**src/rtl/uart_frame_ctrl.sv**
```systemverilog
// UART byte-stream framer: validates HDR0 HDR1 CMD LEN P[..] CHK frames and
// forwards payload bytes as single-cycle write strobes with done/err pulses.
module uart_frame_ctrl #(
  parameter logic [7:0]  HDR0    = 8'h55,
  parameter logic [7:0]  HDR1    = 8'hAA,
  parameter logic [15:0] TIMEOUT = 16'd8680
) (
  input  logic       sclk,
  input  logic       s_rst_n,
  input  logic [7:0] rx_data,
  input  logic       po_flag,
  input  logic       wr_full,
  output logic [7:0] wr_data,
  output logic       wr_en,
  output logic [7:0] cmd,
  output logic [7:0] frame_len,
  output logic       frame_done,
  output logic       frame_err,
  output logic [1:0] err_code,
  output logic       busy
);

  typedef enum logic [2:0] {
    ST_IDLE,
    ST_SYNC,
    ST_CMD,
    ST_LEN,
    ST_DATA,
    ST_CHK
  } state_t;

  localparam logic [1:0] ERR_CHK  = 2'd1;
  localparam logic [1:0] ERR_TMO  = 2'd2;
  localparam logic [1:0] ERR_OVF  = 2'd3;
  // Counter is tested before it increments, so firing one below the limit
  // lands the abort on the same edge the counter would reach TIMEOUT-1.
  localparam logic [15:0] TMO_LAST = TIMEOUT - 16'd2;

  state_t      r_state;
  logic [15:0] r_cnt;
  logic [7:0]  r_acc;
  logic [7:0]  r_rem;
  logic [7:0]  r_wr_data;
  logic        r_wr_en;
  logic [7:0]  r_cmd;
  logic [7:0]  r_len;
  logic        r_done;
  logic        r_err;
  logic [1:0]  r_err_code;
  logic        r_busy;

  state_t      w_state_next;
  logic [15:0] w_cnt_next;
  logic [7:0]  w_acc_next;
  logic [7:0]  w_rem_next;
  logic [7:0]  w_wr_data_next;
  logic        w_wr_en_next;
  logic [7:0]  w_cmd_next;
  logic [7:0]  w_len_next;
  logic        w_done_next;
  logic        w_err_next;
  logic [1:0]  w_err_code_next;
  logic        w_tmo;

  assign w_tmo = (r_state != ST_IDLE) && !po_flag && (r_cnt == TMO_LAST);

  always_comb begin
    w_state_next    = r_state;
    w_acc_next      = r_acc;
    w_rem_next      = r_rem;
    w_wr_data_next  = r_wr_data;
    w_wr_en_next    = 1'b0;
    w_cmd_next      = r_cmd;
    w_len_next      = r_len;
    w_done_next     = 1'b0;
    w_err_next      = 1'b0;
    w_err_code_next = r_err_code;

    if (po_flag) begin
      case (r_state)
        ST_IDLE: begin
          if (rx_data == HDR0) w_state_next = ST_SYNC;
        end
        ST_SYNC: begin
          if (rx_data == HDR1)      w_state_next = ST_CMD;
          else if (rx_data == HDR0) w_state_next = ST_SYNC;
          else                      w_state_next = ST_IDLE;
        end
        ST_CMD: begin
          w_cmd_next   = rx_data;
          w_acc_next   = rx_data;
          w_state_next = ST_LEN;
        end
        ST_LEN: begin
          w_len_next   = rx_data;
          w_acc_next   = r_acc + rx_data;
          w_rem_next   = rx_data;
          w_state_next = (rx_data == 8'd0) ? ST_CHK : ST_DATA;
        end
        ST_DATA: begin
          if (wr_full) begin
            // Byte is dropped; bytes already written stay with the downstream.
            w_err_next      = 1'b1;
            w_err_code_next = ERR_OVF;
            w_state_next    = ST_IDLE;
          end else begin
            w_wr_data_next = rx_data;
            w_wr_en_next   = 1'b1;
            w_acc_next     = r_acc + rx_data;
            w_rem_next     = r_rem - 8'd1;
            if (r_rem == 8'd1) w_state_next = ST_CHK;
          end
        end
        ST_CHK: begin
          if (rx_data == r_acc) begin
            w_done_next = 1'b1;
          end else begin
            w_err_next      = 1'b1;
            w_err_code_next = ERR_CHK;
          end
          w_state_next = ST_IDLE;
        end
        default: w_state_next = ST_IDLE;
      endcase
    end else if (w_tmo) begin
      w_state_next = ST_IDLE;
      // A stalled sync pair is not a frame yet, so it dies silently.
      if (r_state != ST_SYNC) begin
        w_err_next      = 1'b1;
        w_err_code_next = ERR_TMO;
      end
    end
  end

  assign w_cnt_next = (po_flag || (r_state == ST_IDLE)) ? 16'd0 : r_cnt + 16'd1;

  always_ff @(posedge sclk or negedge s_rst_n) begin
    if (!s_rst_n) begin
      r_state    <= ST_IDLE;
      r_cnt      <= 16'd0;
      r_acc      <= 8'd0;
      r_rem      <= 8'd0;
      r_wr_data  <= 8'd0;
      r_wr_en    <= 1'b0;
      r_cmd      <= 8'd0;
      r_len      <= 8'd0;
      r_done     <= 1'b0;
      r_err      <= 1'b0;
      r_err_code <= 2'd0;
      r_busy     <= 1'b0;
    end else begin
      r_state    <= w_state_next;
      r_cnt      <= w_cnt_next;
      r_acc      <= w_acc_next;
      r_rem      <= w_rem_next;
      r_wr_data  <= w_wr_data_next;
      r_wr_en    <= w_wr_en_next;
      r_cmd      <= w_cmd_next;
      r_len      <= w_len_next;
      r_done     <= w_done_next;
      r_err      <= w_err_next;
      r_err_code <= w_err_code_next;
      r_busy     <= (w_state_next != ST_IDLE);
    end
  end

  assign wr_data    = r_wr_data;
  assign wr_en      = r_wr_en;
  assign cmd        = r_cmd;
  assign frame_len  = r_len;
  assign frame_done = r_done;
  assign frame_err  = r_err;
  assign err_code   = r_err_code;
  assign busy       = r_busy;

endmodule

```
**config.mk**
```make
export PLATFORM = asap7
export DESIGN_NAME = uart_frame_ctrl
export DESIGN_NICKNAME = d
export VERILOG_FILES = /design/src/rtl/uart_frame_ctrl.sv
export SDC_FILE = /design/constraint.sdc
export NUM_CORES = 1
export LEC_CHECK = 0
export BUFFER_PORTS_ARGS = -buffer_cell BUFx2_ASAP7_75t_R
export CELL_PAD_IN_SITES_DETAIL_PLACEMENT = 0
export CELL_PAD_IN_SITES_GLOBAL_PLACEMENT = 2
export CORE_ASPECT_RATIO = 1.25
export CORE_UTILIZATION = 43
export CORNER = TC
export DETAILED_ROUTE_END_ITERATION = 10
export GPL_ROUTABILITY_DRIVEN = 1
export PLACE_DENSITY = 0.89
export SLEW_MARGIN = 40
export SYNTH_ARGS = -nofsm -noshare
export SYNTH_HDL_FRONTEND = slang
export SYNTH_SLANG_ARGS = --single-unit
```
**constraint.sdc**
```tcl
# times in ps, capacitances in fF
create_clock -name sclk -period 1070 [get_ports sclk]
set_input_delay 107 -clock sclk [delete_from_list [all_inputs] [get_ports sclk]]
set_output_delay 107 -clock sclk [all_outputs]
set_load 1 [all_outputs]
```
==> impl_metrics.tcl, run 1 <==
set metrics [dict create \
    multi_input_area_um2 25.3 \
    via_per_inst 6.74 \
    grt_usage 0.0801 \
    avgSynthCellArea_um2 0.135 \
    startpoint_type "register" \
    synth.most_common_cell "DFFASRHQNx1" \
    ys_ff_latch 65 \
    tightest_slew_ps 159 \
    grt_max_degree 24 \
    synthTopCellsByCount "65 x DFFASRHQNx1, 60 x INVx1, 48 x AO21x1" \
    grt_pass1_wl_um 1810 \
    initial_utilization 0.438 \
    vias 4006 \
    dp_hpwl_um 826 \
    setup_violations 0 \
    setup.worst_path.class "reg2reg" \
    cts_sinks 65 \
    cap_viol_max_count 0 \
    fin_crit_ps 425 \
    rsz0062_at_grt "false" \
    cts_tree "built" \
    fmax_mhz 2350 \
    dieWidth_um 12.1 \
    drive_gt1_frac 0.227 \
    first_pass_iters 4 \
    synth_area_um2 54.3 \
    finalPower_w 0.000128 \
    cts_resized 0 \
    placementRows 46 \
    outcome "finished clean" \
    cts_made_buffers 9 \
    coreArea_um2 124 \
    hold_viol 0 \
    async_flop_share 1.00 \
    ys_warn_count 1 \
    p_per_area_mw_per_mm2 2020 \
    yosysUniqueCellTypes 28 \
    r2r_setup_slack_ps 645 \
    cts_buffer_depth 2 \
    wl_per_cell_um 1.91 \
    yosysSeqAreaShare 0.454 \
    insertion_delay_ps 62 \
    grt_pass1_vias 3815 \
    drtIter0Drc 120 \
    ir_drop_uv 707 \
    finalInstanceArea_um2 63.6 \
    wl_um 1140 \
    n_antenna_cell 0 \
    cts_root_buf "BUFx4" \
    post-route-period-util 0.397 \
    slew_headroom 0.502 \
    required_ps 1114 \
    clk_transition_reported_paths_ps 21 \
    netlist.area_leader.share 0.454 \
    skew_ps 4.12 \
    cts_max_level 3 \
    p_leak_nw 46.9 \
    placed_cell_area_um2 61.8 \
    die-height_um 14.6 \
    slew_viol_final 0 \
    holdBufCountCts 0 \
    tns_ps 0 \
    drc 0 \
    syn_to_final_growth_pct 17.1 \
    crit_path_end_kind "register" \
    route.antenna.remaining_nets 0 \
    hold_class "reg2reg" \
    dieArea_um2 176 \
    portBuffers 41 \
    fillers 720 \
    gp_congestion 0.559 \
    synth_area_leaders "DFFASRHQNx1 45%, AO21x1 7.7%, AND3x1 7.4%" \
    seq_area_um2 24.6 \
    final_nets 512 \
    cp_data_arrival_time_ps 469 \
    synth_cells 402 \
    cts_setup_buffers 0 \
    synthFlopType "DFFASRHQNx1" \
    worst-path-max-fanout 22 \
    overflow 0 \
    io_pins 42 \
    yosys.area.top_type "DFFASRHQNx1" \
]
sequential cells by signal (all words and copies together) (netlist names):
signal and flops:
wr_en 1, frame_done 1, err_code 2, frame_len 8, r_rem 8, r_acc 8
wr_data 8, busy 1, r_state 3, r_cnt 16, cmd 8, frame_err 1
cells in the final DEF, fill, tap and decap left out, types with 5 or more instances in the layout:
master / instances
DFFASRHQNx1: 65
TIEHIx1: 65
INVx1: 60
AO21x1: 48
AND3x1: 46
BUFx2: 42
NAND2x1: 26
AND2x2: 13
OA21x2: 13
NOR2x1: 13
OR3x1: 12
AND4x1: 11
XOR2x2: 10
BUFx4: 9
OR2x2: 8
OR4x1: 6
AOI21x1: 6
AOI22x1: 6
OA211x2: 5
AO32x1: 5
cells by family after synthesis:
group	count (synthesis)	share of synthesized area
DFF	65	0.454
adders and majority gates	6	0.0172
xor gates and xnor gates	11	0.0325
AOI/OAI and AO/OA	96	0.184
and+or+nand+nor	140	0.233
other	1	0.000805
buffers and inverters	83	0.0792
area by class of cell:
cell class / instances / share of cell area
Multi-Input combinational cell: 253 / 0.398
Sequential cell: 65 / 0.387
Timing Repair Buffer: 44 / 0.0575
Tie cell: 65 / 0.0447
Tap cell: 92 / 0.0422
Inverter: 60 / 0.0413
Clock buffer: 14 / 0.0275
Clock inverter: 1 / 0.00115
path summary, 6_finish.rpt:
path	cells after the start	start	end
worst max register to register	7	r_state[0]	r_rem[3]
max in group asynchronous	4	s_rst_n	r_cnt[9]
worst min register to register	1	err_code[1]	err_code[1]
worst max-delay path	7	r_state[0]	r_rem[3]
min in group asynchronous	2	s_rst_n	wr_en
worst min-delay path	1	err_code[1]	err_code[1]
worst max-delay path: stages, from the launching register on:
cell and delay, ps:
DFFASRHQNx1 105, NAND2x1 45, OR2x2 57, NAND2x1 49
OA211x2 83, OA21x2 32, NOR2x1 10, AO21x1 17
power breakdown:
part | internal (W) | total (W) | switching [W] | leakage (nW)
Sequential | 0.0000489 | 0.0000511 | 0.00000216 | 10.2
Combinational | 0.00000936 | 0.0000218 | 0.0000124 | 34.4
Clock | 0.0000303 | 0.0000554 | 0.0000251 | 2.31
layer usage:
metal	GRT usage	vias to the layer above	part of all wire	routed length (um)
M7	0	-	0	0
M6	0	0	0	0
M5	0.0289	0	0.035	40
M4	0.0227	43	0.061	69
M3	0.177	192	0.54	610
M2	0.160	2283	0.37	417
M1	-	1488	-	-
per-stage QoR:
step	std cells	setup slack (ps)	hold WS (ps)	utilization
5_1_grt	594	628	60.7	0.513
3_5_place_dp	579	619	58.6	0.498
2_1_floorplan	466	642	55.2	-
3_3_place_gp	577	628	57.8	0.493
4_1_cts	594	651	58.7	0.513
6_report	594	645	58.6	0.513
No activity file was read; power rests on OpenSTA's default activity.
==> run 2, diff against run 1 <==
- CORE_UTILIZATION: 43 -> 40
- PLACE_DENSITY: 0.89 -> 0.84
- clock period: 1070 -> 430 ps (I/O delays scaled with it)
==> run 2 against run 1 <==
Sequential share of layout area down 0.062 points; final cell count up 1.5%; sequential cell count unchanged; critical endpoint is now r_cnt[15]; global-route usage down 0.33 points; highest routed layer unchanged; utilization down 2.8 points; final area up 0.16%; routed wire length up 0.88%; non-clock buffer count up 6; fmax up 6.6%.
==> impl_metrics.tcl, run 2 (synthesized netlist as in run 1, its figures left out) <==
set metrics [dict create \
    fillers 725 \
    switching_share 0.345 \
    tns_ps 0 \
    n_antenna_cell 0 \
    wl_um 1150 \
    regMostFlops "r_cnt" \
    grt_max_degree 49 \
    reg2regPathDepth 7 \
    p_seq_frac 0.405 \
    grt_pass1_vias 3754 \
    route.antenna.remaining_nets 0 \
    grt_usage 0.0768 \
    layout_common_cells "65 x DFFASRHQNx1, 65 x TIEHIx1, 60 x INVx1" \
    vias 3987 \
    place_inst 586 \
    skew_ps 4.43 \
    hold_class "in2async" \
    cts_made_buffers 9 \
    cap_viol_max_count 0 \
    grt_pass1_wl_um 1850 \
    slew_viol_final 0 \
    clk_transition_reported_paths_ps 23 \
    slew_headroom 0.526 \
    cts_max_level 3 \
    comb_power_share 0.170 \
    setup_violations 0 \
    cts_sinks 65 \
    wl_per_cell_um 1.90 \
    cts_tree "built" \
    p_leak_nw 47.4 \
    gp_congestion 0.562 \
    tightest_slew_ps 152 \
    via_per_inst 6.61 \
    drtIter0Drc 82 \
    rsz0062_at_grt "false" \
    crit_path_end_kind "register" \
    hold_viol 0 \
    final_nets 518 \
    placementRows 47 \
    syn_to_final_growth_pct 17.3 \
    m2Wirelength_um 420 \
    io_pins 42 \
    p_int_w 0.000205 \
    startpoint_type "register" \
    route.m3.wl_um 606 \
    worst-path-max-fanout 5 \
    final_cells 603 \
    dp_hpwl_um 833 \
    dieWidth_um 12.4 \
    coreArea_um2 132 \
    drc 0 \
    dieArea_um2 187 \
    finalPower_w 0.000313 \
    overflow 0 \
    switchingPower_w 0.000108 \
    cts_setup_buffers 0 \
    cts_buffer_depth 2 \
    largest_reg_flops 16 \
    ir_drop_uv 1970 \
    outcome "finished clean" \
    cts_root_buf "BUFx4" \
    fin_crit_ps 398 \
    setup.worst_path.class "reg2reg" \
    drive_gt1_frac 0.238 \
    initial_utilization 0.413 \
    portBuffers 41 \
    cp_data_arrival_time_ps 445 \
    first_pass_iters 3 \
    p_clk_frac 0.425 \
    insertion_delay_ps 64 \
    wl_m4_um 73 \
    die-height_um 15.0 \
    fmax_mhz 2510 \
    post-route-period-util 0.927 \
    p_per_area_mw_per_mm2 4910 \
    required_ps 477 \
]
-- run 2: per-layer routing --
metal  up-vias  share of wire  track usage
M2        2249           0.37        0.164
M1        1501              -            -
M5           0          0.039       0.0272
M7           -              0            0
M4          45          0.064       0.0202
M6           0              0            0
M3         192           0.53        0.162
-- run 2: through the flow --
| stage | utilization | hold slack [ps] | instance area, um^2 | worst slack, ps |
|---|---|---|---|---|
| floorplan | - | 21.8 | 57.1 | 49.2 |
| global placement | 0.470 | 57.4 | 61.9 | 40.0 |
| detailed placement | 0.470 | 57.9 | 61.9 | 36.0 |
| CTS | 0.484 | 12.8 | 63.7 | 33.1 |
| global route | 0.484 | 11.2 | 63.7 | 25.8 |
| finish | 0.484 | 11.5 | 63.7 | 31.5 |
-- run 2: cell type report --
cell class,count,area (um^2),area share
Clock buffer,11,1.30,0.0204
Clock inverter,5,0.452,0.00710
Inverter,60,2.62,0.0412
Multi-Input combinational cell,253,25.3,0.398
Sequential cell,65,24.6,0.387
Tap cell,94,2.74,0.0430
Tie cell,65,2.84,0.0446
Timing Repair Buffer,50,3.78,0.0593
-- run 2: worst paths after layout --
| path | from | end | slack [ps] |
|---|---|---|---|
| worst max-delay path | r_cnt[2] | r_cnt[15] | 32 |
| worst max register to register | r_cnt[2] | r_cnt[15] | 32 |
| worst min register to register | cmd[7] | cmd[7] | 57 |
| min in group sclk | rx_data[0] | wr_data[0] | 13 |
| max in group asynchronous | s_rst_n | r_acc[2] | 314 |
| worst min-delay path | s_rst_n | frame_len[5] | 11 |
-- run 2: critical path: stages, from the launching register on --
cell	delay (ps)
DFFASRHQNx1	75
OR5x1	66
OR5x1	63
OR3x1	43
OR3x1	42
OR3x1	38
XOR2x2	35
AND2x2	19
-- run 2: power by group through the flow --
stage	logic [W]	clock network, W	registers, W
floorplan	0.0000404	0	0.000130
global placement	0.0000525	0	0.000130
detailed placement	0.0000530	0	0.000130
CTS	0.0000533	0.000134	0.000127
global route	0.0000564	0.000140	0.000127
finish	0.0000532	0.000133	0.000127
-- run 2: timing repair --
action	CTS	global route
hold buffers	1	0
gates resized for setup	0	0
setup endpoints to repair	0	0
endpoints found under the hold margin	2	0
==> run 3, diff against run 2 <==
--- a/config.mk
+++ b/config.mk
@@ -15,3 +15,3 @@
 export GPL_ROUTABILITY_DRIVEN = 1
-export PLACE_DENSITY = 0.84
+export PLACE_DENSITY_LB_ADDON = 0.2
 export SLEW_MARGIN = 40
==> constraint.sdc (replaced) <==
# times in ps, capacitances in fF
create_clock -name sclk -period 430 [get_ports sclk]
set_input_delay 21.5 -clock sclk [delete_from_list [all_inputs] [get_ports sclk]]
set_output_delay 21.5 -clock sclk [all_outputs]
set_load 1 [all_outputs]
==> run 3 against run 2 <==
Setup slack improved by 0.38 ps; combinational power rose by 3%; sequential cell count did not move; register-to-register slack barely moved; critical path type unchanged.
==> impl_metrics.tcl, run 3 (synthesized netlist as in run 1, its figures left out) <==
set metrics [dict create \
    tns_ps 0 \
    hold_class "in2async" \
    first_pass_iters 2 \
    n_antenna_cell 0 \
    m2Wirelength_um 447 \
    p_int_w 0.000208 \
    cp_data_arrival_time_ps 443 \
    cap_viol_max_count 0 \
    wl_um 1200 \
    overflow 0 \
    tightest_slew_ps 104 \
    syn_to_final_growth_pct 18.8 \
    switchingPower_w 0.000108 \
    worst-path-max-fanout 5 \
    multi_input_area_um2 25.3 \
    io_pins 42 \
    startpoint_type "register" \
    slew_headroom 0.676 \
    dp_hpwl_um 856 \
    skew_ps 4.48 \
    die-height_um 15.0 \
    seq_area_um2 24.6 \
    p_leak_nw 48.4 \
    gp_congestion 0.552 \
    cts_sinks 65 \
    holdBufCountCts 4 \
    use_m2 0.170 \
    grt_pass1_vias 3768 \
    fillers 752 \
    grt_max_degree 40 \
    placementRows 47 \
    final_nets 526 \
    grtUsagem4 0.0189 \
    via_per_inst 6.67 \
    grt_usage 0.0805 \
    dieArea_um2 187 \
    slew_viol_final 0 \
    switching_share 0.341 \
    ir_drop_uv 2150 \
    endpoint "r_cnt[15]" \
    portBuffers 41 \
    setup.worst_path.class "reg2reg" \
    route.m3.wl_um 649 \
    drc 0 \
    startpoint "r_cnt[2]" \
    cts_resized 0 \
    dieWidth_um 12.4 \
    rsz0062_at_grt "false" \
    dp_slack_ps 35.4 \
    route.antenna.remaining_nets 0 \
    drtIter0Drc 115 \
    r2r_setup_slack_ps 32 \
    fmax_mhz 2510 \
    wl_m4_um 69 \
    p_per_area_mw_per_mm2 4890 \
    cts_setup_buffers 0 \
    cts_buffer_depth 2 \
    coreArea_um2 132 \
    p_seq_frac 0.401 \
    outcome "finished clean" \
    initial_utilization 0.413 \
    wl_per_cell_um 1.97 \
    regMostFlops "r_cnt" \
    post-route-period-util 0.926 \
    busiest_layer "M3" \
    p_clk_frac 0.424 \
    crit_path_end_kind "register" \
    setup_slack_ps 31.9 \
    worstReg2RegStart "r_cnt[2]" \
    setup_violations 0 \
    cts_made_buffers 9 \
    insertion_delay_ps 63 \
    largest_reg_flops 16 \
    cts_root_buf "BUFx4" \
    cts_max_level 3 \
    reg2regPathDepth 7 \
    comb_power_share 0.174 \
    grt_pass1_wl_um 1900 \
    worstReg2RegEnd "r_cnt[15]" \
    clk_transition_reported_paths_ps 23 \
    layout_common_cells "65 x DFFASRHQNx1, 65 x TIEHIx1, 60 x INVx1" \
    hold_viol 0 \
    drive_gt1_frac 0.250 \
    use_m3 0.174 \
    cts_tree "built" \
    required_ps 475 \
    vias 4075 \
    fin_crit_ps 398 \
]
==> run 3: worst max-delay path, cell delays in order (launching register included) <==
cell and delay [ps]:
DFFASRHQNx1 75, OR5x1 66, OR5x1 63, OR3x1 43
OR3x1 43, OR3x1 37, XOR2x2 35, AND2x2 19
==> run 3: worst min-delay path by stage <==
stage             from    endpoint  slack [ps]  cells after the start
2_1_floorplan  s_rst_n        busy         0.3                      0
5_1_grt        s_rst_n  wr_data[7]           1                      4
6_report       s_rst_n  wr_data[7]           3                      4
4_1_cts        s_rst_n  wr_data[7]           2                      2
3_3_place_gp   s_rst_n  wr_data[7]          58                      1
3_5_place_dp   s_rst_n  wr_data[7]          58                      1
==> run 3: per-layer routing <==
| metal | part of all wire | vias up |
|---|---|---|
| M4 | 0.057 | 37 |
| M2 | 0.37 | 2325 |
| M1 | - | 1517 |
| M3 | 0.54 | 196 |
| M6 | 0 | 0 |
| M5 | 0.031 | 0 |
| M7 | 0 | - |
==> run 3: area by class of cell <==
class                   instances  area share
multi-input cells             253       0.393
flip-flops and latches         65       0.382
repair buffers                 58      0.0708
tie cells                      65      0.0441
well taps                      94      0.0425
inverters                      60      0.0407
clock buffers                  11      0.0206
clock inverters                 5     0.00678
==> run 3: stage by stage <==
| step | std cells | hold slack, ps | instance area [um^2] | power, W | util |
|---|---|---|---|---|---|
| after detailed placement | 587 | 57.5 | 62.0 | 0.000183 | 0.471 |
| final | 611 | 3.39 | 64.5 | 0.000315 | 0.490 |
| after CTS | 607 | 1.71 | 64.0 | 0.000317 | 0.486 |
| after global routing | 611 | 1.00 | 64.5 | 0.000327 | 0.490 |
| after floorplan | 466 | 0.337 | 57.1 | 0.000170 | - |
| after global placement | 587 | 57.6 | 62.0 | 0.000183 | 0.471 |
==> run 3: power by group through the flow <==
stage | Clock, W | Combinational [W] | Sequential, W
floorplan | 0 | 0.0000404 | 0.000130
global placement | 0 | 0.0000530 | 0.000130
detailed placement | 0 | 0.0000530 | 0.000130
CTS | 0.000136 | 0.0000538 | 0.000127
global route | 0.000142 | 0.0000582 | 0.000127
finish | 0.000134 | 0.0000549 | 0.000127
